This run uses the IHP SG13G2 PDK with a modified .lib file. The gates' delay, capacitance and power values were changed, so the results differ from those of the original IHP SG13G2. The other PDK files (.lef, .gds, wire RC) are unchanged.

## config.mk

```make
export PLATFORM = ihp-sg13g2
export DESIGN_NAME = smc_counter_lite16
export DESIGN_NICKNAME = d
export VERILOG_FILES = /design/src/rtl/smc_counter_lite16.sv
export SDC_FILE = /design/constraint.sdc
export NUM_CORES = 1
export LEC_CHECK = 0
export BUFFER_PORTS_ARGS = -buffer_cell sg13g2_buf_2
export CAP_MARGIN = 15
export CORE_ASPECT_RATIO = 1.4
export CORE_MARGIN = 24
export CORE_UTILIZATION = 35
export CTS_BUF_LIST = sg13g2_buf_4 sg13g2_buf_8
export CTS_CLUSTER_DIAMETER = 100
export CTS_CLUSTER_SIZE = 8
export DETAILED_ROUTE_END_ITERATION = 7
export LIB_FILES = /design/modified/sg13g2_stdcell_typ_1p20V_25C.lib
export PLACE_DENSITY_LB_ADDON = 0.12
export SLEW_MARGIN = 20
export SYNTH_ARGS = -nofsm -noshare
export SYNTH_HDL_FRONTEND = slang
export SYNTH_SLANG_ARGS = --single-unit
```

## constraint.sdc

```tcl
create_clock -name sys_clk16 -period 3.29 [get_ports sys_clk16]
set_input_delay 0.658 -clock sys_clk16 [delete_from_list [all_inputs] [get_ports sys_clk16]]
set_output_delay 0.658 -clock sys_clk16 [all_outputs]
set_load 0.1 [all_outputs]
```

## src/rtl/smc_counter_lite16.sv

```systemverilog
// smc_counter_lite16: timing-counter stage for the SMC16 state machine.
// Captures per-access timing configuration when an access starts and runs
// the chip-select leading-edge, wait-state and chip-select trailing-edge
// down-counters that the state machine uses to pace its LE, RW and FLOAT
// states. All counters are unsigned and stop at zero.
module smc_counter_lite16 #(
  parameter int WS_W = 8
) (
  input  logic            sys_clk16,
  input  logic            sys_reset16,
  input  logic            valid_access16,
  input  logic            mac_done16,
  input  logic [4:0]      r_smc_currentstate16,
  input  logic [4:0]      smc_nextstate16,
  input  logic [1:0]      csle_cfg16,
  input  logic [1:0]      cste_cfg16,
  input  logic [1:0]      oete_cfg16,
  input  logic [WS_W-1:0] ws_cfg16,
  output logic [1:0]      r_csle_count16,
  output logic [1:0]      r_cste_count16,
  output logic [WS_W-1:0] r_ws_count16,
  output logic [1:0]      r_csle_store16,
  output logic [1:0]      r_cste_store16,
  output logic [1:0]      r_oete_store16,
  output logic [WS_W-1:0] r_ws_store16
);

  // SMC16 state encodings (one-hot, matching the state machine's defines).
  localparam logic [4:0] SMC_IDLE  = 5'b00001;
  localparam logic [4:0] SMC_LE    = 5'b00010;
  localparam logic [4:0] SMC_RW    = 5'b00100;
  localparam logic [4:0] SMC_STORE = 5'b01000;
  localparam logic [4:0] SMC_FLOAT = 5'b10000;

  // Decrement a 2-bit counter, stopping at zero.
  function automatic logic [1:0] dec_sat2(input logic [1:0] v);
    if (v == 2'd0) return 2'd0;
    return v - 2'd1;
  endfunction

  // Decrement the wait-state counter, stopping at zero.
  function automatic logic [WS_W-1:0] dec_sat_ws(input logic [WS_W-1:0] v);
    if (v == '0) return '0;
    return v - WS_W'(1);
  endfunction

  // True for the five defined state encodings only.
  function automatic logic is_legal(input logic [4:0] s);
    case (s)
      SMC_IDLE, SMC_LE, SMC_RW, SMC_STORE, SMC_FLOAT: return 1'b1;
      default:                                        return 1'b0;
    endcase
  endfunction

  logic [4:0]      cur;
  logic [4:0]      nxt;
  logic            states_ok;
  logic [1:0]      csle_src;
  logic [1:0]      cste_src;
  logic [WS_W-1:0] ws_src;
  logic [1:0]      csle_nxt;
  logic [1:0]      cste_nxt;
  logic [WS_W-1:0] ws_nxt;

  // mac_done16 is informational here: beat boundaries are already visible
  // in the CUR/NXT transitions (RW->LE, FLOAT->LE/RW).
  logic unused_mac_done;
  assign unused_mac_done = mac_done16;

  assign cur       = r_smc_currentstate16;
  assign nxt       = smc_nextstate16;
  assign states_ok = is_legal(cur) && is_legal(nxt);

  // Load sources: a starting access uses the live config, later beats use the store.
  always_comb begin
    csle_src = r_csle_store16;
    cste_src = r_cste_store16;
    ws_src   = r_ws_store16;
    if (valid_access16) begin
      csle_src = csle_cfg16;
      cste_src = cste_cfg16;
      ws_src   = ws_cfg16;
    end
  end

  // CS leading-edge counter next value; undefined states freeze it.
  always_comb begin
    csle_nxt = r_csle_count16;
    if (states_ok) begin
      if (valid_access16)
        csle_nxt = csle_cfg16;
      else if ((nxt == SMC_LE) && ((cur == SMC_RW) || (cur == SMC_FLOAT)))
        csle_nxt = r_csle_store16;
      else if (cur == SMC_LE)
        csle_nxt = dec_sat2(r_csle_count16);
    end
  end

  // Wait-state counter next value; a zero count while staying in RW means a
  // back-to-back beat, so it reloads rather than sticking at zero.
  always_comb begin
    ws_nxt = r_ws_count16;
    if (states_ok && (nxt == SMC_RW)) begin
      if (cur != SMC_RW)
        ws_nxt = ws_src;
      else if (r_ws_count16 != '0)
        ws_nxt = dec_sat_ws(r_ws_count16);
      else
        ws_nxt = ws_src;
    end
  end

  // CS trailing-edge counter next value; only FLOAT consumes it, so it is
  // held through STORE, LE and RW.
  always_comb begin
    cste_nxt = r_cste_count16;
    if (states_ok) begin
      if (valid_access16)
        cste_nxt = cste_cfg16;
      else if ((cur == SMC_FLOAT) && ((nxt == SMC_RW) || (nxt == SMC_LE)))
        cste_nxt = r_cste_store16;
      else if (cur == SMC_FLOAT)
        cste_nxt = dec_sat2(r_cste_count16);
    end
  end

  // Configuration stores: capture on access start, hold across all beats.
  always_ff @(posedge sys_clk16 or posedge sys_reset16) begin
    if (sys_reset16) begin
      r_csle_store16 <= '0;
      r_cste_store16 <= '0;
      r_oete_store16 <= '0;
      r_ws_store16   <= '0;
    end else if (valid_access16) begin
      r_csle_store16 <= csle_cfg16;
      r_cste_store16 <= cste_cfg16;
      r_oete_store16 <= oete_cfg16;
      r_ws_store16   <= ws_cfg16;
    end
  end

  // Counter registers.
  always_ff @(posedge sys_clk16 or posedge sys_reset16) begin
    if (sys_reset16) begin
      r_csle_count16 <= '0;
      r_cste_count16 <= '0;
      r_ws_count16   <= '0;
    end else begin
      r_csle_count16 <= csle_nxt;
      r_cste_count16 <= cste_nxt;
      r_ws_count16   <= ws_nxt;
    end
  end

endmodule

```

## ihp-sg13g2_excerpts/config.mk

```make
# From ihp-sg13g2/config.mk (excerpt)
# The design's config.mk overrides what is set with ?=.
export DONT_USE_CELLS += \
sg13g2_lgcp_1 \
sg13g2_sighold \
sg13g2_slgcp_1 \
sg13g2_dfrbp_2
export MIN_ROUTING_LAYER    ?= Metal2
export MAX_ROUTING_LAYER    ?= Metal5
```

## ihp-sg13g2_excerpts/tech.lef

```lef
# From ihp-sg13g2/lef/sg13g2_tech.lef (excerpt)
LAYER Metal2
  TYPE ROUTING ;
  DIRECTION VERTICAL ;
  PITCH 0.48 ;
  WIDTH 0.20 ;
END Metal2
LAYER Metal3
  TYPE ROUTING ;
  DIRECTION HORIZONTAL ;
  PITCH 0.42 ;
  WIDTH 0.20 ;
END Metal3
LAYER Metal4
  TYPE ROUTING ;
  DIRECTION VERTICAL ;
  PITCH 0.48 ;
  WIDTH 0.20 ;
END Metal4
LAYER Metal5
  TYPE ROUTING ;
  DIRECTION HORIZONTAL ;
  PITCH 0.42 ;
  WIDTH 0.20 ;
END Metal5
# From ihp-sg13g2/lef/sg13g2_stdcell.lef (excerpt)
SITE CoreSite
  CLASS CORE ;
  SIZE 0.48 BY 3.78 ;
END CoreSite
```

## ihp-sg13g2_excerpts/setRC.tcl

```tcl
# From ihp-sg13g2/setRC.tcl (excerpt)
# kohm/um and pF/um, for estimates until the routed wires are extracted.
set_layer_rc -layer Metal2 -resistance 2.53519E-03 -capacitance 1.69121E-04
set_layer_rc -layer Metal3 -resistance 1.54329E-03 -capacitance 1.82832E-04
set_layer_rc -layer Metal4 -resistance 6.31424E-04 -capacitance 1.66454E-04
set_layer_rc -layer Metal5 -resistance 6.84051E-04 -capacitance 8.57431E-05
set_wire_rc -signal -resistance 2.07259E-03 -capacitance 1.73072E-04
set_wire_rc -clock -resistance 2.48603E-03 -capacitance 1.44812E-04
```

## ihp-sg13g2_excerpts/modified/cells.lib

```liberty
/* modified .lib (not the original values) */
/* An excerpt, not the whole library; the values are the modified ones that the flow read. Cells:
   for some kinds of gate, the type with the most instances after synthesis (run 1). Some cells of
   the worst setup path after synthesis (run 1) are included. Some of that path's arcs have their
   delay table, with only the index points near the path's slews and loads. Where several tables fit
   an arc's edges, the slowest sets its delay; tables that set no delay on this path are left out.
   The other tables are samples, cut to their first index points. Other cells, attributes and tables
   are omitted. */
/* /design/modified/sg13g2_stdcell_typ_1p20V_25C.lib (modified) */
library (sg13g2_stdcell_typ_1p20V_25C) {
  delay_model : table_lookup;
  capacitive_load_unit (1,pf);
  leakage_power_unit : "1pW";
  time_unit : "1ns";
  voltage_unit : "1V";
  input_threshold_pct_fall : 50;
  input_threshold_pct_rise : 50;
  nom_voltage : 1.2;
  output_threshold_pct_fall : 50;
  output_threshold_pct_rise : 50;
  slew_lower_threshold_pct_fall : 20;
  slew_lower_threshold_pct_rise : 20;
  slew_upper_threshold_pct_fall : 80;
  slew_upper_threshold_pct_rise : 80;
  power_lut_template (POWER_7x7ds1) {
    variable_1 : input_transition_time;
    variable_2 : total_output_net_capacitance;
  }
  lu_table_template (TIMING_DELAY_7x7ds1) {
    variable_1 : input_net_transition;
    variable_2 : total_output_net_capacitance;
  }
  power_lut_template (passive_POWER_7x1ds1) {
    variable_1 : input_transition_time;
  }
  cell (sg13g2_a21o_1) {
    area : 12.7008;
    pin (X) {
      direction : "output";
      function : "((A1*A2)+B1)";
      timing () {
        related_pin : "B1";
        timing_sense : positive_unate;
        timing_type : combinational;
        when : "(A1 * !A2)";
        cell_rise (TIMING_DELAY_7x7ds1) {
          index_1 ("0.0186, 0.0966");
          index_2 ("0.001, 0.0234");
          values ( \
            "0.051836, 0.116798", \
            "0.0852096, 0.151701" \
          );
        }
      }
    }
    pin (A1) {
      direction : "input";
      capacitance : 0.00209254;
    }
    pin (A2) {
      direction : "input";
      capacitance : 0.00216165;
    }
    pin (B1) {
      direction : "input";
      capacitance : 0.00202636;
    }
  }
  cell (sg13g2_a22oi_1) {
    area : 10.8486;
    cell_leakage_power : 87.485;
    pin (Y) {
      direction : "output";
      function : "!((A1*A2)+(B1*B2))";
    }
    pin (A1) {
      direction : "input";
      capacitance : 0.00238978;
    }
    pin (A2) {
      direction : "input";
      capacitance : 0.00238368;
    }
    pin (B1) {
      direction : "input";
      capacitance : 0.00233916;
    }
    pin (B2) {
      direction : "input";
      capacitance : 0.00232185;
    }
  }
  cell (sg13g2_and2_1) {
    area : 9.072;
    cell_leakage_power : 94.9509;
    pin (X) {
      direction : "output";
      function : "(A*B)";
      timing () {
        related_pin : "B";
        timing_sense : positive_unate;
        timing_type : combinational;
        cell_rise (TIMING_DELAY_7x7ds1) {
          index_1 ("0.0966, 0.174");
          index_2 ("0.001, 0.0234, 0.039");
          values ( \
            "0.105853, 0.178271, 0.223662", \
            "0.127774, 0.201438, 0.246889" \
          );
        }
      }
    }
    pin (A) {
      direction : "input";
      capacitance : 0.00216118;
    }
    pin (B) {
      direction : "input";
      capacitance : 0.0021557;
    }
  }
  cell (sg13g2_buf_2) {
    area : 9.072;
    cell_leakage_power : 206.961;
    pin (X) {
      direction : "output";
      function : "A";
      timing () {
        related_pin : "A";
        timing_sense : positive_unate;
        timing_type : combinational;
        cell_rise (TIMING_DELAY_7x7ds1) {
          index_1 ("0.0186, 0.0966");
          index_2 ("0.001, 0.0468, 0.078");
          values ( \
            "0.0627965, 0.141346, 0.190363", \
            "0.104729, 0.18449, 0.233453" \
          );
        }
      }
    }
    pin (A) {
      direction : "input";
      capacitance : 0.00201683;
    }
  }
  cell (sg13g2_dfrbpq_1) {
    area : 48.9888;
    cell_leakage_power : 331.835;
    pin (Q) {
      direction : "output";
      function : "IQ";
      timing () {
        related_pin : "CLK";
        timing_sense : non_unate;
        timing_type : rising_edge;
        cell_rise (TIMING_DELAY_7x7ds1) {
          index_1 ("0.0186, 0.0966, 0.174");
          index_2 ("0.001, 0.0234, 0.039");
          values ( \
            "0.218837, 0.310178, 0.370821", \
            "0.271436, 0.363583, 0.424388", \
            "0.307373, 0.39935, 0.460139" \
          );
        }
      }
    }
    pin (CLK) {
      direction : "input";
      capacitance : 0.00196647;
      internal_power () {
        rise_power (passive_POWER_7x1ds1) {
          index_1 ("0.0186, 0.0966, 0.174");
          values ( \
            "0.00706995, 0.00682272, 0.00683962" \
          );
        }
      }
    }
    pin (D) {
      direction : "input";
      capacitance : 0.00100793;
    }
    pin (RESET_B) {
      direction : "input";
      capacitance : 0.00361153;
    }
    ff (IQ,IQN) {
      clear : "RESET_B'";
      clocked_on : "CLK";
      next_state : "D";
    }
  }
  cell (sg13g2_inv_1) {
    area : 5.4432;
    cell_leakage_power : 41.5821;
    pin (Y) {
      direction : "output";
      function : "!(A)";
      timing () {
        related_pin : "A";
        timing_sense : negative_unate;
        timing_type : combinational;
        cell_rise (TIMING_DELAY_7x7ds1) {
          index_1 ("0.0186, 0.0966");
          index_2 ("0.001, 0.0234, 0.039");
          values ( \
            "0.0201534, 0.083199, 0.125574", \
            "0.0390367, 0.124831, 0.168895" \
          );
        }
      }
    }
    pin (A) {
      direction : "input";
      capacitance : 0.00203589;
    }
  }
  cell (sg13g2_mux2_1) {
    area : 18.144;
    cell_leakage_power : 330.094;
    pin (X) {
      direction : "output";
      function : "(!S*A0)+(S*A1)";
      timing () {
        related_pin : "A0";
        timing_sense : positive_unate;
        timing_type : combinational;
        cell_rise (TIMING_DELAY_7x7ds1) {
          index_1 ("0.0186, 0.0966");
          index_2 ("0.001, 0.0234");
          values ( \
            "0.0863164, 0.163473", \
            "0.125117, 0.202637" \
          );
        }
      }
      internal_power () {
        related_pin : "S";
        rise_power (POWER_7x7ds1) {
          index_1 ("0.0186, 0.0966, 0.174");
          index_2 ("0.001, 0.0234, 0.039");
          values ( \
            "0.00953061, 0.00993024, 0.00995911", \
            "0.0094347, 0.00981407, 0.00987539", \
            "0.00940194, 0.00970697, 0.00977165" \
          );
        }
      }
    }
    pin (A0) {
      direction : "input";
      capacitance : 0.00236347;
    }
    pin (A1) {
      direction : "input";
      capacitance : 0.00245192;
    }
    pin (S) {
      direction : "input";
      capacitance : 0.00429276;
    }
  }
  cell (sg13g2_nand2_1) {
    area : 7.2576;
    cell_leakage_power : 103.994;
    pin (Y) {
      direction : "output";
      function : "!(A*B)";
    }
    pin (A) {
      direction : "input";
      capacitance : 0.00199129;
    }
    pin (B) {
      direction : "input";
      capacitance : 0.0020549;
    }
  }
  cell (sg13g2_nand4_1) {
    area : 10.8864;
    pin (Y) {
      direction : "output";
      function : "!(A*B*C*D)";
      timing () {
        related_pin : "C";
        timing_sense : negative_unate;
        timing_type : combinational;
        cell_fall (TIMING_DELAY_7x7ds1) {
          index_1 ("0.0186, 0.0966");
          index_2 ("0.001, 0.0234, 0.039");
          values ( \
            "0.114825, 0.372815, 0.55045", \
            "0.152018, 0.416298, 0.594538" \
          );
        }
      }
    }
    pin (A) {
      direction : "input";
      capacitance : 0.00198101;
    }
    pin (B) {
      direction : "input";
      capacitance : 0.00207713;
    }
    pin (C) {
      direction : "input";
      capacitance : 0.00209006;
    }
    pin (D) {
      direction : "input";
      capacitance : 0.00206954;
    }
  }
  cell (sg13g2_nor2b_1) {
    area : 9.072;
    cell_leakage_power : 141.981;
    pin (Y) {
      direction : "output";
      function : "!(A+!B_N)";
      timing () {
        related_pin : "A";
        timing_sense : negative_unate;
        timing_type : combinational;
        cell_rise (TIMING_DELAY_7x7ds1) {
          index_1 ("0.0186, 0.0966");
          index_2 ("0.001, 0.0234");
          values ( \
            "0.032143, 0.15296", \
            "0.0530112, 0.185058" \
          );
        }
      }
    }
    pin (A) {
      direction : "input";
      capacitance : 0.00248496;
    }
    pin (B_N) {
      direction : "input";
      capacitance : 0.00192604;
    }
  }
  cell (sg13g2_o21ai_1) {
    area : 9.072;
    cell_leakage_power : 167.165;
    pin (Y) {
      direction : "output";
      function : "!((A1+A2)*B1)";
      timing () {
        related_pin : "A1";
        timing_sense : negative_unate;
        timing_type : combinational;
        cell_rise (TIMING_DELAY_7x7ds1) {
          index_1 ("0.0966, 0.174, 0.3294, 0.6408");
          index_2 ("0.001, 0.0234");
          values ( \
            "0.148743, 0.39941", \
            "0.177659, 0.442673", \
            "0.218681, 0.521853", \
            "0.276217, 0.653691" \
          );
        }
      }
      internal_power () {
        related_pin : "B1";
        rise_power (POWER_7x7ds1) {
          index_1 ("0.0186, 0.0966");
          index_2 ("0.001, 0.0234, 0.039");
          values ( \
            "0.00141543, 0.00184466, 0.00183829", \
            "0.00128725, 0.0016474, 0.00167997" \
          );
        }
      }
    }
    pin (A1) {
      direction : "input";
      capacitance : 0.00337155;
    }
    pin (A2) {
      direction : "input";
      capacitance : 0.0033406;
    }
    pin (B1) {
      direction : "input";
      capacitance : 0.00320963;
    }
  }
  cell (sg13g2_or2_1) {
    area : 9.072;
    cell_leakage_power : 83.8734;
    pin (X) {
      direction : "output";
      function : "(A+B)";
      timing () {
        related_pin : "A";
        timing_sense : positive_unate;
        timing_type : combinational;
        cell_rise (TIMING_DELAY_7x7ds1) {
          index_1 ("0.0186, 0.0966, 0.174");
          index_2 ("0.001, 0.0234, 0.039");
          values ( \
            "0.06764, 0.146809, 0.198929", \
            "0.112236, 0.192034, 0.244217", \
            "0.140996, 0.221837, 0.273971" \
          );
        }
      }
    }
    pin (A) {
      direction : "input";
      capacitance : 0.00190094;
    }
    pin (B) {
      direction : "input";
      capacitance : 0.00176878;
    }
  }
  cell (sg13g2_xor2_1) {
    area : 14.5152;
    cell_leakage_power : 121.979;
    pin (X) {
      direction : "output";
      function : "(A^B)";
      timing () {
        related_pin : "B";
        timing_sense : positive_unate;
        timing_type : combinational;
        when : "!A";
        cell_rise (TIMING_DELAY_7x7ds1) {
          index_1 ("0.0186, 0.0966, 0.174");
          index_2 ("0.001, 0.0234");
          values ( \
            "0.0995622, 0.270452", \
            "0.141214, 0.314992", \
            "0.169532, 0.343411" \
          );
        }
      }
    }
    pin (A) {
      direction : "input";
      capacitance : 0.00419405;
    }
    pin (B) {
      direction : "input";
      capacitance : 0.003749;
    }
  }
}
```

# results with the modified .lib
Use of the excerpt's cells after synthesis (run 1):

Cells by type
* dfrbpq_1: count 26, area of all instances 1273.7 um^2
* o21ai_1: count 19, area of all instances 172.4 um^2
* mux2_1: count 13, area of all instances 235.9 um^2
* inv_1: count 10, area of all instances 54.4 um^2
* a22oi_1: count 8, area of all instances 86.8 um^2
* nor2b_1: count 8, area of all instances 72.6 um^2
* nand2_1: count 8, area of all instances 58.1 um^2
* and2_1: count 6, area of all instances 54.4 um^2
* a21o_1: count 5, area of all instances 63.5 um^2
* nand4_1: count 4, area of all instances 43.5 um^2
* xor2_1: count 3, area of all instances 43.5 um^2
* buf_2: count 3, area of all instances 27.2 um^2
* or2_1: count 1, area of all instances 9.1 um^2
* types not in the excerpt (13): count 49, area of all instances 489.9 um^2
* total: count 163, area of all instances 2685.0 um^2

Slew, load and delay along the worst setup path after synthesis (run 1):

No wires, ideal clock.

* path type: input port to flip-flop
* input arrival: 0.6580 ns

Arcs
* xor2_1: arc B -> X, transitions rise -> rise, input transition 0.0000 ns, fanout 1, output load 0.0022 pF, cell delay 0.0985 ns
* nand4_1: arc C -> Y, transitions rise -> fall, input transition 0.0616 ns, fanout 5, output load 0.0116 pF, cell delay 0.2595 ns
* o21ai_1: arc A1 -> Y, transitions fall -> rise, input transition 0.2432 ns, fanout 1, output load 0.0022 pF, cell delay 0.2110 ns
* and2_1: arc B -> X, transitions rise -> rise, input transition 0.1298 ns, fanout 1, output load 0.0021 pF, cell delay 0.1188 ns
* a21o_1: arc B1 -> X, transitions rise -> rise, input transition 0.0266 ns, fanout 1, output load 0.0010 pF, cell delay 0.0553 ns

* data arrival time: 1.4011 ns
* data required time: 3.1202 ns
* setup slack: 1.7192 ns

# results with the modified .lib
==> results of run 1 <==
flip-flops by register name, summed over array words and instances, names as in the netlist:
name / flops
r_ws_count16: 8
r_ws_store16: 8
r_csle_count16: 2
r_csle_store16: 2
r_cste_count16: 2
r_cste_store16: 2
r_oete_store16: 2
kinds of logic after synthesis:
family	count (synthesis)	share of synthesized area, %
muxes	13	8.785
AOI/OAI and AO/OA	41	15.26
xor gates and xnor gates	3	1.622
and+or+nand+nor	64	23.04
buffers and inverters	16	3.852
DFF	26	47.44
area by class of cell:
class	count	share of cell area (%)
clock buffer	5	2.233
clock inverter	2	0.3350
inverter	10	1.675
multi-input combinational	121	40.26
sequential	26	39.20
timing repair buffer	60	16.30
power groups by stage:
stage               sequential, mW  clock [mW]  combinational [mW]
floorplan                    0.446           0              0.0467
CTS                          0.313       0.103               0.229
finish                       0.312      0.0997               0.227
global route                 0.316       0.117               0.239
global placement             0.315           0               0.226
detailed placement           0.316           0               0.228
worst min-delay path, cell delays in order (launching register included):
cell      delay [ns]
dfrbpq_1        0.28
a21oi_1         0.05
a21oi_1         0.03
layout by cell type, fill, tap and decap left out, drive strengths merged:
master	count
a21o	5
a21oi	9
a22oi	8
and2	6
and3	2
buf	65
dfrbpq	26
inv	12
mux2	13
nand2	10
nand2b	7
nand3	6
nand3b	3
nand4	4
nor2	4
nor2b	8
nor3	10
nor4	3
o21ai	19
or2	1
xor2	3
stage by stage:
step           power (mW)  cells
6_report           0.6388    224
5_1_grt            0.6728    224
4_1_cts            0.6453    224
3_5_place_dp       0.5443    217
3_3_place_gp       0.5407    217
2_1_floorplan      0.4922    163
per-layer routing:
layer | vias to the layer above | share of wire (%) | GRT usage (%)
Metal5 | - | 0 | 0
Metal2 | 595 | 58 | 12.81
Metal1 | 721 | - | -
Metal4 | 0 | 1.9 | 0
Metal3 | 35 | 40 | 6.976
worst min path at each step:
stage / endpoint / cells past startpoint
after detailed placement: r_cste_count16[1] / 2
final: r_cste_count16[1] / 2
after global routing: r_csle_count16[1] / 1
after global placement: r_cste_count16[1] / 2
after CTS: r_cste_count16[1] / 2
after floorplan: r_cste_count16[1] / 2
==> flow_metrics.env, run 1 <==
export IMPL_dp_slack_ns=1.339
export IMPL_metal4_length_um=118
export IMPL_syn_inst=163
export IMPL_peakVddDrop_v=0.0008686
export IMPL_grt_pass1_vias=1404
export IMPL_clock_root_buffer="buf_4"
export IMPL_synth_seq_area_share_pct=47.44
export IMPL_gp_congestion=0.5198
export IMPL_switchingPower_mw=0.2526
export IMPL_core_sq_mm=0.007265
export IMPL_slowest_delay_ns=0.41
export IMPL_endpoint="r_csle_count16[1]"
export IMPL_fmax_mhz=575.8
export IMPL_path_depth=6
export IMPL_synth_common_cells="dfrbpq_1, o21ai_1, mux2_1"
export IMPL_pwr_share_seq_pct=48.9
export IMPL_path_class="input port to flip-flop"
export IMPL_finalSetupViolCount=0
export IMPL_synth_distinct_cells=26
export IMPL_place_area_sq_mm=0.003166
export IMPL_cts_setup_buffers=0
export IMPL_sw_frac_of_total_pct=39.54
export IMPL_syn_area_sq_mm=0.002685
export IMPL_die_h_um=151.6
export IMPL_cts_resized=0
export IMPL_placement_rows=26
export IMPL_worstPathCellList="buf_2 -> xor2_1 -> nand4_1 -> o21ai_1 -> and2_1 -> a21o_1"
export IMPL_setup_worst_path_start_class="input port"
export IMPL_antenna_found_initial=0
export IMPL_synth_warnings=1
export IMPL_cellPowerDensity_mw_per_mm2=196.6
export IMPL_skew_ns=0.005630
export IMPL_setup_tns_ns=0
export IMPL_hold_class="flip-flop to flip-flop"
export IMPL_drc_errors=0
export IMPL_postRouteAntennaNets=0
export IMPL_clockPowerShare_pct=15.6
export IMPL_clk_latency_ns=0.21
export IMPL_io_pins=54
export IMPL_synth_top_cell_by_area="dfrbpq_1"
export IMPL_cp_top_family="simple AND/OR/NAND/NOR gates"
export IMPL_n_tap_cell=0
export IMPL_synth_avg_cell_area_sq_um=16.47
export IMPL_fin_nets=252
export IMPL_diodes=0
export IMPL_min_period_ns=1.737
export IMPL_syn_nets=191
export IMPL_max_slew_worst_pin_slew_ns=0.4080
export IMPL_tritoncts="built"
export IMPL_dr_first_iter_drc_count=91
export IMPL_maxSlewViolCount=0
export IMPL_die_area_sq_mm=0.01850
export IMPL_cts_made_buffers=5
export IMPL_worst_slack_ns=1.553
export IMPL_min_from="r_cste_count16[1]"
export IMPL_ys_seq_elements=26
export IMPL_wl_um=6314
export IMPL_start_util_pct=36.96
export IMPL_outcome="finished, final reports clean"
export IMPL_n_fill_cell=461
export IMPL_finalHoldViolations=0
export IMPL_maxSlewHeadroom_pct=83.73
export IMPL_wl_metal3_um=2545
export IMPL_comb_power_share_pct=35.5
export IMPL_cts_sinks=26
export IMPL_area_growth_pct=21.01
export IMPL_synthMostInstantiatedCell="dfrbpq_1"
export IMPL_cp_max_fo=6
export IMPL_critPathArrivalTime_ns=1.80
export IMPL_rr_endpoint="r_ws_count16[0]"
export IMPL_wl_per_cell_um=28.19
export IMPL_startpoint="r_smc_currentstate16[4]"
export IMPL_reg2regPathDepth=5
export IMPL_die_w_um=122.0
export IMPL_portBuffers=52
export IMPL_hpwl_um=5199
export IMPL_whs_ns=0.3962
export IMPL_clk_path_buf_depth=2
export IMPL_drv_fanout=0
export IMPL_rsz0062_at_grt="no"
export IMPL_post_route_period_util_pct=52.78
export IMPL_cp_end_kind="flip-flop"
export IMPL_synthFlopType="dfrbpq_1"
export IMPL_grt_total_usage_pct=4.820
export IMPL_r2r_start="r_ws_count16[1]"
export IMPL_multi_input_area_sq_mm=0.001308
export IMPL_seqCellArea_sq_mm=0.001274
export IMPL_p_leak_nw=250.4
export IMPL_intPower_mw=0.3860
export IMPL_hold_buffers=0
export IMPL_yosys_top_cells_area="dfrbpq_1, mux2_1, o21ai_1"
export IMPL_overflow=0
export IMPL_vias=1351
export IMPL_cp_buffers_inverters=1
export IMPL_clkTransAtPathRegs_ns=0.05
export IMPL_r2r_slack_ns=1.88
export IMPL_grt_pass1_wl_um=9604
export IMPL_grt_max_degree=9
export IMPL_drv_cap=0
export IMPL_final_core_util_pct=44.73
export IMPL_cp_data_required_time_ns=3.35
export IMPL_cp_slowest_cell="nand4_1"
export IMPL_vias_per_cell=6.031
export IMPL_synth_top_area_share_pct=47.44
export IMPL_design_area_sq_mm=0.003250
export IMPL_wl_metal2_um=3650
export IMPL_htree_levels=2
export IMPL_drive_gt1_share_pct=28.13
export IMPL_first_pass_iters=4
Power figures use the tool's default switching activity.
==> inputs of run 2 (changes only) <==
- ABC_AREA: unset -> 1
- clock period: 3.29 -> 1.7 ns (I/O delays scaled with it)
# results with the modified .lib
==> run 2 against run 1 <==
Sequential power is 93% higher. Via count is 4.7% lower. Sequential share of layout area shrank 2.1 points. Die area is 4.2% higher.
==> flow_metrics.env, run 2 <==
export IMPL_outcome="finished, final reports clean"
export IMPL_ys_seq_elements=26
export IMPL_synth_warnings=1
export IMPL_worst_slack_ns=0.4548
export IMPL_htree_levels=2
export IMPL_clk_path_buf_depth=2
export IMPL_die_h_um=155.0
export IMPL_synth_avg_cell_area_sq_um=14.68
export IMPL_cp_buffers_inverters=0
export IMPL_multi_input_area_sq_mm=0.001323
export IMPL_p_leak_nw=266.4
export IMPL_finalSetupViolCount=0
export IMPL_cts_resized=0
export IMPL_synth_top_cell_by_area="dfrbpq_1"
export IMPL_max_slew_worst_pin_slew_ns=0.2504
export IMPL_grt_pass1_wl_um=9021
export IMPL_clock_root_buffer="buf_4"
export IMPL_diodes=0
export IMPL_grt_max_degree=9
export IMPL_layout_commonest_cell="buf_2"
export IMPL_hold_class="input port to flip-flop"
export IMPL_yosys_top_cells_area="dfrbpq_1, nor2_1, inv_1"
export IMPL_whs_ns=0.3379
export IMPL_postRouteAntennaNets=0
export IMPL_stdcell_count=259
export IMPL_die_area_sq_mm=0.01929
export IMPL_finalHoldViolations=0
export IMPL_fin_nets=287
export IMPL_clk_latency_ns=0.21
export IMPL_cp_data_required_time_ns=1.75
export IMPL_first_pass_iters=4
export IMPL_cellPowerDensity_mw_per_mm2=352.6
export IMPL_antenna_found_initial=0
export IMPL_final_core_util_pct=44.12
export IMPL_tritoncts="built"
export IMPL_syn_inst=195
export IMPL_core_sq_mm=0.007789
export IMPL_cp_top_family="simple AND/OR/NAND/NOR gates"
export IMPL_synth_distinct_cells=23
export IMPL_grt_pass1_vias=1357
export IMPL_gp_congestion=0.4922
export IMPL_synth_top_area_share_pct=44.49
export IMPL_setup_tns_ns=0
export IMPL_wl_um=5821
export IMPL_io_pins=54
export IMPL_vias=1287
export IMPL_start_util_pct=36.76
export IMPL_n_tap_cell=0
export IMPL_min_period_ns=1.245
export IMPL_reg_top3="r_ws_count16 x8, r_ws_store16 x8"
export IMPL_setup_worst_path_start_class="flip-flop"
export IMPL_synth_seq_area_share_pct=44.49
export IMPL_rsz0062_at_grt="no"
export IMPL_maxSlewViolCount=0
export IMPL_worstPathCellList="nor3_2 -> nand2_2 -> nor4_2 -> nor2b_2 -> nor2_2 -> a21oi_1 -> a21oi_2"
export IMPL_dr_first_iter_drc_count=51
export IMPL_syn_nets=223
export IMPL_skew_ns=0.004108
export IMPL_synth_compound_area_share_pct=10.26
export IMPL_grt_total_usage_pct=4.310
export IMPL_maxSlewHeadroom_pct=90.01
export IMPL_dp_slack_ns=0.2294
export IMPL_synth_comb_area_leader="simple AND/OR/NAND/NOR gates"
export IMPL_n_fill_cell=506
export IMPL_path_class="flip-flop to flip-flop"
export IMPL_cts_sinks=26
export IMPL_critPathArrivalTime_ns=1.29
export IMPL_placement_rows=27
export IMPL_vias_per_cell=4.969
export IMPL_slowest_delay_ns=0.30
export IMPL_peakVddDrop_v=0.002403
export IMPL_wl_per_cell_um=22.47
export IMPL_synthFlopType="dfrbpq_1"
export IMPL_cp_end_kind="flip-flop"
export IMPL_area_growth_pct=20.03
export IMPL_fmax_mhz=803.1
export IMPL_synthSimpleGateAreaFrac_pct=27.69
export IMPL_hold_buffers=0
export IMPL_placed_cells=252
export IMPL_overflow=0
export IMPL_cts_made_buffers=5
export IMPL_post_route_period_util_pct=73.24
export IMPL_die_w_um=124.4
export IMPL_synth_common_cells="inv_1, nor2_1, dfrbpq_1"
export IMPL_cts_setup_buffers=0
export IMPL_hpwl_um=4919
export IMPL_seqCellArea_sq_mm=0.001274
export IMPL_drv_cap=0
export IMPL_final_cell_mix="buf_2, inv_1, nor2_1"
export IMPL_syn_area_sq_mm=0.002863
export IMPL_drive_gt1_share_pct=34.36
export IMPL_synthMostInstantiatedCell="inv_1"
export IMPL_clkTransAtPathRegs_ns=0.04
export IMPL_drv_fanout=0
export IMPL_synthMuxAreaShare_pct=5.704
export IMPL_portBuffers=52
export IMPL_drc_errors=0
export IMPL_cp_slowest_cell="dfrbpq_1"
export IMPL_cp_max_fo=8
export IMPL_synth_xor_area_share_pct=2.535
## run 2: where the power goes
part	internal (mW)	switching (mW)
clock network	0.0800	0.107
logic	0.0903	0.331
registers	0.573	0.0303
total	0.743	0.468
## run 2: metrics by stage
step                power [mW]  instance area, sq um
floorplan               0.9447                  2863
global placement         1.036                  3353
detailed placement       1.037                  3353
CTS                      1.227                  3436
global route             1.281                  3436
finish                   1.212                  3436
## run 2: cell type report
| cell class | count | area share [%] |
|---|---|---|
| Multi-Input combinational cell | 127 | 38.49 |
| Clock inverter | 2 | 0.3168 |
| Timing Repair Buffer | 60 | 15.47 |
| Sequential cell | 26 | 37.06 |
| Inverter | 39 | 6.547 |
| Clock buffer | 5 | 2.112 |
## run 2: final timing paths
check | startpoint | endpoint | slack (ns) | cells past startpoint
hold / removal | csle_cfg16[0] | r_csle_store16[0] | 0.34 | 3
min in group asynchronous | sys_reset16 | r_csle_store16[1] | 0.48 | 2
hold reg to reg | r_cste_store16[0] | r_cste_store16[0] | 0.40 | 2
max in group asynchronous | sys_reset16 | r_csle_count16[0] | 0.92 | 3
setup reg to reg | r_ws_count16[0] | r_ws_count16[2] | 0.45 | 7
setup / recovery | r_ws_count16[0] | r_ws_count16[2] | 0.45 | 7
## run 2: kinds of logic after synthesis
group | after synthesis
xor+xnor | 5
mux | 9
compound gates | 27
buf+inv | 42
flops | 26
simple gates | 86
## run 2: worst register-to-register path, stage delays in order, from the launching register on
cell      delay [ns]
dfrbpq_1        0.30
nor3_2          0.12
nand2_2         0.12
nor4_2          0.12
nor2b_2         0.10
nor2_2          0.14
a21oi_1         0.11
a21oi_2         0.06
## run 2: routing by layer
metal   vias to the layer above  track usage (%)  wire length (um)
Metal5                        -                0                 0
Metal4                        0                0                58
Metal3                       11            6.328              2205
Metal2                      511            11.55              3556
Metal1                      765                -                 -
==> inputs of run 3 (changes only) <==
- clock period: 1.7 -> 1 ns (I/O delays scaled with it)
# results with the modified .lib
==> run 3 against run 2 <==
The flow now finishes with violations (negative setup slack). Sequential power increased by 72%. Setup slack worse by 0.57 ns. First-iteration DRC count down 16%. Non-clock buffer count is 44 higher. Largest power group unchanged. Utilization rose by 7.3 points. Combinational power rose by 83%. Design area up 17%. Worst hold slack worse by 0.15 ns. Flip-flop and latch count stayed put. Count of clock-buffer cells in the layout unchanged. Via count up 10%.
==> flow_metrics.env, run 3 (synthesized netlist as in run 2, its figures left out) <==
export IMPL_grt_pass1_wl_um=9540
export IMPL_hpwl_um=5142
export IMPL_wl_per_cell_um=20.37
export IMPL_diodes=0
export IMPL_maxSlewHeadroom_pct=90.18
export IMPL_cts_sinks=26
export IMPL_wl_metal2_um=3954
export IMPL_finalHoldViolations=0
export IMPL_min_period_ns=1.116
export IMPL_cp_data_required_time_ns=1.05
export IMPL_area_growth_pct=39.86
export IMPL_fin_nets=331
export IMPL_p_leak_nw=245.5
export IMPL_core_sq_mm=0.007789
export IMPL_whs_ns=0.1910
export IMPL_die_h_um=155.0
export IMPL_portBuffers=52
export IMPL_grt_pass1_vias=1484
export IMPL_post_route_period_util_pct=111.6
export IMPL_cp_end_kind="flip-flop"
export IMPL_max_slew_worst_pin_slew_ns=0.2463
export IMPL_vias=1417
export IMPL_tritoncts="built"
export IMPL_wl_metal3_um=2211
export IMPL_skew_ns=0.008322
export IMPL_first_pass_iters=3
export IMPL_start_util_pct=36.76
export IMPL_clk_latency_ns=0.21
export IMPL_setup_worst_path_start_class="flip-flop"
export IMPL_maxSlewViolCount=0
export IMPL_drv_fanout=0
export IMPL_cts_made_buffers=5
export IMPL_rsz0062_at_grt="yes"
export IMPL_clkTransAtPathRegs_ns=0.05
export IMPL_clk_path_buf_depth=2
export IMPL_postRouteAntennaNets=0
export IMPL_peakVddDrop_v=0.007284
export IMPL_final_cell_mix="buf_2, buf_1, inv_1"
export IMPL_fmax_mhz=896.4
export IMPL_finalSetupViolCount=8
export IMPL_hold_buffers=0
export IMPL_path_class="flip-flop to flip-flop"
export IMPL_violations="negative setup slack"
export IMPL_final_core_util_pct=51.41
export IMPL_drive_gt1_share_pct=46.53
export IMPL_cellPowerDensity_mw_per_mm2=535.8
export IMPL_layout_commonest_cell="buf_2"
export IMPL_wl_um=6172
export IMPL_overflow=0
export IMPL_critPathArrivalTime_ns=1.17
export IMPL_htree_levels=2
export IMPL_vias_per_cell=4.677
export IMPL_grt_max_degree=9
export IMPL_clock_root_buffer="buf_4"
export IMPL_io_pins=54
export IMPL_n_tap_cell=0
export IMPL_placement_rows=27
export IMPL_dr_first_iter_drc_count=43
export IMPL_drv_cap=0
export IMPL_worst_slack_ns=-0.1156
export IMPL_die_w_um=124.4
export IMPL_metal4_length_um=6
export IMPL_hold_class="input port to flip-flop"
export IMPL_antenna_found_initial=0
export IMPL_gp_congestion=0.5089
export IMPL_reg_top3="r_ws_count16 x8, r_ws_store16 x8"
export IMPL_cp_max_fo=8
export IMPL_outcome="finished with violations"
export IMPL_grt_total_usage_pct=4.472
export IMPL_die_area_sq_mm=0.01929
export IMPL_drc_errors=0
==> run 3: layout make-up <==
type                    instances  area [sq um]
clock buffers                   5         72.58
fillers                       477          3785
clock inverters                 2         10.89
multi-input cells             127          1412
inverters                      39         228.6
repair buffers                104         959.8
flip-flops and latches         26          1321
==> run 3: timing repair <==
item | CTS | global route
resized for setup | 15 | 22
endpoints found under the setup margin | 14 | 18
setup buffers | 1 | 7
pin swaps | 2 | 9
==> run 3: worst paths after layout <==
check                      slack, ns         startpoint                end  cells after the start
max                            -0.12    r_ws_count16[2]    r_ws_count16[0]                      9
min                             0.19      csle_cfg16[0]  r_csle_store16[0]                      3
max reg2reg                    -0.12    r_ws_count16[2]    r_ws_count16[0]                      9
min reg2reg                     0.40  r_csle_count16[0]  r_csle_count16[0]                      2
max in group asynchronous       0.39        sys_reset16  r_cste_store16[0]                      3
min in group asynchronous       0.35        sys_reset16    r_ws_store16[7]                      2
==> run 3: report_power, final <==
part	internal [mW]	total, mW	switching, mW
Combinational	0.192	0.772	0.580
Sequential	0.995	1.04	0.0499
Clock	0.136	0.329	0.192
==> run 3: critical path, stage by stage, from the launching register on <==
cell      delay, ns
dfrbpq_2       0.26
nor3_2         0.10
nand2_2        0.10
nor4_2         0.12
nor2b_2        0.07
nor2_2         0.15
nor2_1         0.06
inv_1          0.04
a21oi_2        0.05
inv_2          0.02
==> run 3: layer usage <==
metal,up-vias,global-route usage [%],part of all wire [%]
Metal2,565,12.49,64
Metal3,2,6.181,36
Metal4,0,0,0.097
Metal1,850,-,-
Metal5,-,0,0
==> run 3: through the flow <==
step	setup TNS (ns)	power (mW)	setup slack, ns	instances	area, sq um
6_report	-0.7814	2.146	-0.1156	303	4004
5_1_grt	-1.714	2.265	-0.2349	303	4004
4_1_cts	-0.9991	2.165	-0.1433	298	3876
3_5_place_dp	-2.214	1.807	-0.2081	290	3683
3_3_place_gp	-2.032	1.803	-0.1857	290	3683
2_1_floorplan	-1.847	1.629	-0.2535	195	2914
